`src/rtl/code_rle_packer.sv`:
```
// code_rle_packer: run-length encodes a 4-bit code stream into {code, run} packets behind a small FWFT FIFO
module code_rle_packer #(
    parameter int RUN_W = 4,
    parameter int DEPTH = 4,
    parameter int AW    = 2
) (
    input  logic             clk,
    input  logic             rst,
    input  logic             in_en,
    input  logic [3:0]       in_code,
    input  logic             flush,
    output logic             out_valid,
    input  logic             out_ready,
    output logic [3:0]       out_code,
    output logic [RUN_W-1:0] out_run,
    output logic             ovf,
    output logic [AW:0]      fill
);
    localparam logic [RUN_W-1:0] RUN_MAX = {RUN_W{1'b1}};
    localparam logic [AW:0]      FULL    = (AW+1)'(DEPTH);
    logic             active_q, active_d;
    logic [3:0]       cur_code_q, cur_code_d;
    logic [RUN_W-1:0] run_q, run_d;
    logic [AW-1:0]    wr_ptr_q, wr_ptr_d, rd_ptr_q, rd_ptr_d;
    logic [AW:0]      fill_q, fill_d;
    logic             ovf_q, ovf_d;
    logic             push, pop, accept;
    logic [RUN_W+3:0] mem_q [DEPTH];
    logic [RUN_W+3:0] head;
    always_comb begin
        active_d   = active_q;
        cur_code_d = cur_code_q;
        run_d      = run_q;
        push       = 1'b0;
        if (flush) begin
            push     = active_q;
            active_d = 1'b0;
            run_d    = active_q ? '0 : run_q;
        end else if (in_en) begin
            active_d   = 1'b1;
            cur_code_d = in_code;
            if (!active_q) begin
                run_d = RUN_W'(1);
            end else if (in_code == cur_code_q && run_q != RUN_MAX) begin
                run_d = run_q + RUN_W'(1);
            end else begin
                push  = 1'b1;
                run_d = RUN_W'(1);
            end
        end
        pop      = out_valid && out_ready;
        accept   = push && (fill_q != FULL || pop);
        ovf_d    = ovf_q || (push && !accept);
        wr_ptr_d = accept ? wr_ptr_q + AW'(1) : wr_ptr_q;
        rd_ptr_d = pop ? rd_ptr_q + AW'(1) : rd_ptr_q;
        fill_d   = fill_q + (AW+1)'(accept) - (AW+1)'(pop);
    end
    always_ff @(posedge clk) begin
        if (rst) begin
            active_q   <= 1'b0;
            cur_code_q <= '0;
            run_q      <= '0;
            wr_ptr_q   <= '0;
            rd_ptr_q   <= '0;
            fill_q     <= '0;
            ovf_q      <= 1'b0;
        end else begin
            active_q   <= active_d;
            cur_code_q <= cur_code_d;
            run_q      <= run_d;
            wr_ptr_q   <= wr_ptr_d;
            rd_ptr_q   <= rd_ptr_d;
            fill_q     <= fill_d;
            ovf_q      <= ovf_d;
        end
    end
    // storage needs no reset: fill gates everything read from it
    always_ff @(posedge clk) begin
        if (!rst && accept) mem_q[wr_ptr_q] <= {cur_code_q, run_q};
    end
    assign head      = mem_q[rd_ptr_q];
    assign out_valid = fill_q != '0;
    assign out_code  = out_valid ? head[RUN_W+3:RUN_W] : '0;
    assign out_run   = out_valid ? head[RUN_W-1:0] : '0;
    assign ovf       = ovf_q;
    assign fill      = fill_q;
endmodule

```
`config.mk`:
```
export PLATFORM = asap7
export DESIGN_NAME = code_rle_packer
export DESIGN_NICKNAME = d
export VERILOG_FILES = /design/src/rtl/code_rle_packer.sv
export SDC_FILE = /design/constraint.sdc
export NUM_CORES = 1
export LEC_CHECK = 0
export BUFFER_PORTS_ARGS = -buffer_cell BUFx2_ASAP7_75t_R
export CELL_PAD_IN_SITES_DETAIL_PLACEMENT = 1
export CELL_PAD_IN_SITES_GLOBAL_PLACEMENT = 1
export CORE_ASPECT_RATIO = 0.75
export CORE_UTILIZATION = 45
export CORNER = TC
export CTS_CLUSTER_DIAMETER = 25
export DETAILED_ROUTE_END_ITERATION = 10
export HOLD_SLACK_MARGIN = 10.0
export PLACE_DENSITY = 0.78
export SETUP_SLACK_MARGIN = 10.0
export SYNTH_ARGS = -nofsm -noshare
export SYNTH_HDL_FRONTEND = slang
export SYNTH_SLANG_ARGS = --single-unit
```
`constraint.sdc`:
```
# times in ps, capacitances in fF
create_clock -name clk -period 482 [get_ports clk]
set_input_delay 24.1 -clock clk [delete_from_list [all_inputs] [get_ports clk]]
set_output_delay 24.1 -clock clk [all_outputs]
set_load 2 [all_outputs]
```
==> results.md <==
- Critical path's largest stage delay: 92 ps
- Tmin final: 387 ps
- Leakage: approximately 35 nW
- Post CTS Setup Buffer Count: 0
- Clock-pin slew on the worst setup and hold paths: 50 ps
- Hpwl dp: 537 µm
- Max-cap violations: 0
- Critical Path RT: 536 ps
- Syn Nets: a little under 300
- Top_reg_cell synth: DFFHQNx1
- Status: finished clean
- Layout Nets: around 320
- #FFs+latches synth: roughly 50
- Routed WL per cell: between 1.5 and 2 µm
- Most common cell after layout, fill and taps aside: DFFHQNx1
- Number of library cell types mapped by synthesis: 34
- Post-synthesis sequential area ratio: 39.7%
- Synth top area cells: DFFHQNx1 40%, AOI21x1 9.6%, AND3x1 6.8%
- Fin. max-slew vios: 0
- Synthesis-to-layout area growth: 9.41%
- Num rows: 28
- Final setup TNS: 0 ps
- Max VDD drop: about 3.2 mV
- Antenna Cells: 0
- Clock sink count: around 50
- Number of instances in the placed design: 341
- Final antenna-violating net count: 0
- Initial drt markers: 32
- Total GRT Usage: 7.45%
- Worst rel slew slack: between 50% and 60%
- First-pass GRT wire length: ~1200 µm
- Hold/Removal Path Class: in2reg
- Crit-path most repeated cell: XNOR2x2
- Deepest clock path buffer count: 2
- CTS Root Cell: BUFx2
- Share of cells above drive strength 1: 37.3%
- Routed vias: about 2,500
- Max Clk Rate: 2.58 GHz
- Post-synth top area cell: DFFHQNx1
- Worst EP arrival: between 400 and 500 ps
- Vias per inst: 6.97
- Top cell type's share of synthesized area: roughly two fifths
- Height of the chip: about 10 µm
- Post-Synthesis Cells: 280
- Yosys warnings: 1
- Final WL: 719 µm
- Starting density of the core: between 40% and 50%
- PD cells: between 10,000 and 15,000 nW/µm²
- Most frequent cells in the layout: 51 x DFFHQNx1, 39 x BUFx2, 31 x AOI21x1, 29 x AND3x1, 28 x INVx1
- Non-Filler Instances: 362
- Synthesized area: around 37 µm²
- H-tree depth: 2
- CP Class: reg2reg
- CTS tree: built
- Core Region: 79.2 µm²
- Slew @ Worst Pin: roughly 140 ps
- Die area: 124 µm²
- RePlAce Congestion: around 0.5
- Num CTS Buffers: 5
- CP startpoint kind: register
- I/O Buffers: 21
- RSZ-0062 raised after global routing: no
- Hold Fails Final Rpt: 0
- Post-cts repair resize count: 0
- Drt pass-1 iters: 3
- I/O Pins: 22
- Ordered cell list for the critical path: OA22x2 -> AND4x2 -> AO221x2 -> AND3x1 -> OAI21x1 -> FAx1 -> XNOR2x2 -> XNOR2x2 -> AND2x2
- CP max FO: 8
- Worst-Skew Late Latency: approximately 60 ps
- Grt ovf: 0
- Syn avg cell area: between 0.1 and 0.15 µm²
- Vias in the first global route: about 2,400
- Die width: 12.5 µm
- Max Clock Skew: just over 7 ps
- Async set-reset flop share out of synthesis: 0%
- Crit. End Element: register
- Largest net degree at the start of global routing: 33
- # hold bufs at CTS: 11
- Final setup violation count: 0
- Final Cycle Share: 80.3%
- # DRC: 0
- CP max-delay cell: DFFHQNx1
[worst paths after layout]
check                              startpoint       endpoint  slack [ps]  cells after the start
worst max-delay path            cur_code_q[1]        fill[2]          95                      9
worst min-delay path               in_code[1]  cur_code_q[1]          13                      3
worst max register to register  cur_code_q[1]        fill[2]          95                      9
worst min register to register    mem_q[2][5]    mem_q[2][5]          51                      1
[layout make-up]
cell class / instances / area, µm²
clock inverter: 1 / 0.117
multi-input combinational: 183 / 19.7
sequential: 51 / 14.9
fill: 562 / 38.2
tap: 56 / 1.63
inverter: 28 / 1.22
clock buffer: 7 / 0.773
timing repair buffer: 36 / 2.65
[cell families after synthesis]
logic type / Yosys count / share of synthesized area (%)
and+or+nand+nor: 89 / 22.0
AOI/OAI and AO/OA: 83 / 25.8
DFF: 51 / 39.7
buffers and inverters: 46 / 7.66
xor gates and xnor gates: 10 / 4.32
adders and majority gates: 1 / 0.545
[sequential cells by signal (all words and copies together), names as in the netlist, named ones only]
name        flops
run_q           4
cur_code_q      4
mem_q          32
wr_ptr_q        2
rd_ptr_q        2
active_q        1
ovf             1
fill            3
[routing by layer]
layer  wire length, µm  vias up  track usage (%)
M3                 343      118             14.1
M6                   0        0                0
M5                  14        0             1.68
M4                  58       17             2.14
M7                   0        -                0
M2                 304     1383             18.5
M1                   -     1005                -
[metrics by stage]
| stage | power (mW) | hold slack (ps) | area (µm²) | util, % | worst slack [ps] |
|---|---|---|---|---|---|
| 6_report | 0.413 | 13.2 | 41.0 | 51.8 | 94.8 |
| 5_1_grt | 0.427 | 10.2 | 41.0 | 51.8 | 82.1 |
| 4_1_cts | 0.415 | 10.5 | 40.9 | 51.6 | 95.1 |
| 3_5_place_dp | 0.347 | 50.7 | 39.2 | 49.5 | 94.7 |
| 3_3_place_gp | 0.345 | 50.1 | 39.2 | 49.5 | 99.3 |
| 2_1_floorplan | 0.315 | 21.3 | 37.5 | - | 124 |
[cell usage after synthesis (all sizes together), types with 3 or more instances]
master	n
OA211	21
AND4	3
AND3	29
XNOR2	4
AO21	3
AND2	11
OA21	20
NOR2	7
DFFHQN	51
INV	28
NAND2	28
XOR2	6
AOI21	31
OR3	5
BUF	18
[where the power goes]
| group | leakage (nW) | internal, mW | switching, mW |
|---|---|---|---|
| combinational | 23.1 | 0.0875 | 0.0701 |
| clock | 1.11 | 0.0296 | 0.0420 |
| sequential | 11.2 | 0.161 | 0.0224 |
| total | 35.4 | 0.278 | 0.135 |
[worst max-delay path, delay by kind of cell (launching register included)]
family                   cells  cell delay [ps]
AND/OR/NAND/NOR              3               97
adder cells (fa/ha/maj)      1               29
flip-flops                   1               92
AO/OA/AOI/OAI                3               93
XOR/XNOR                     2               70
(Power assumes the default switching activity.)
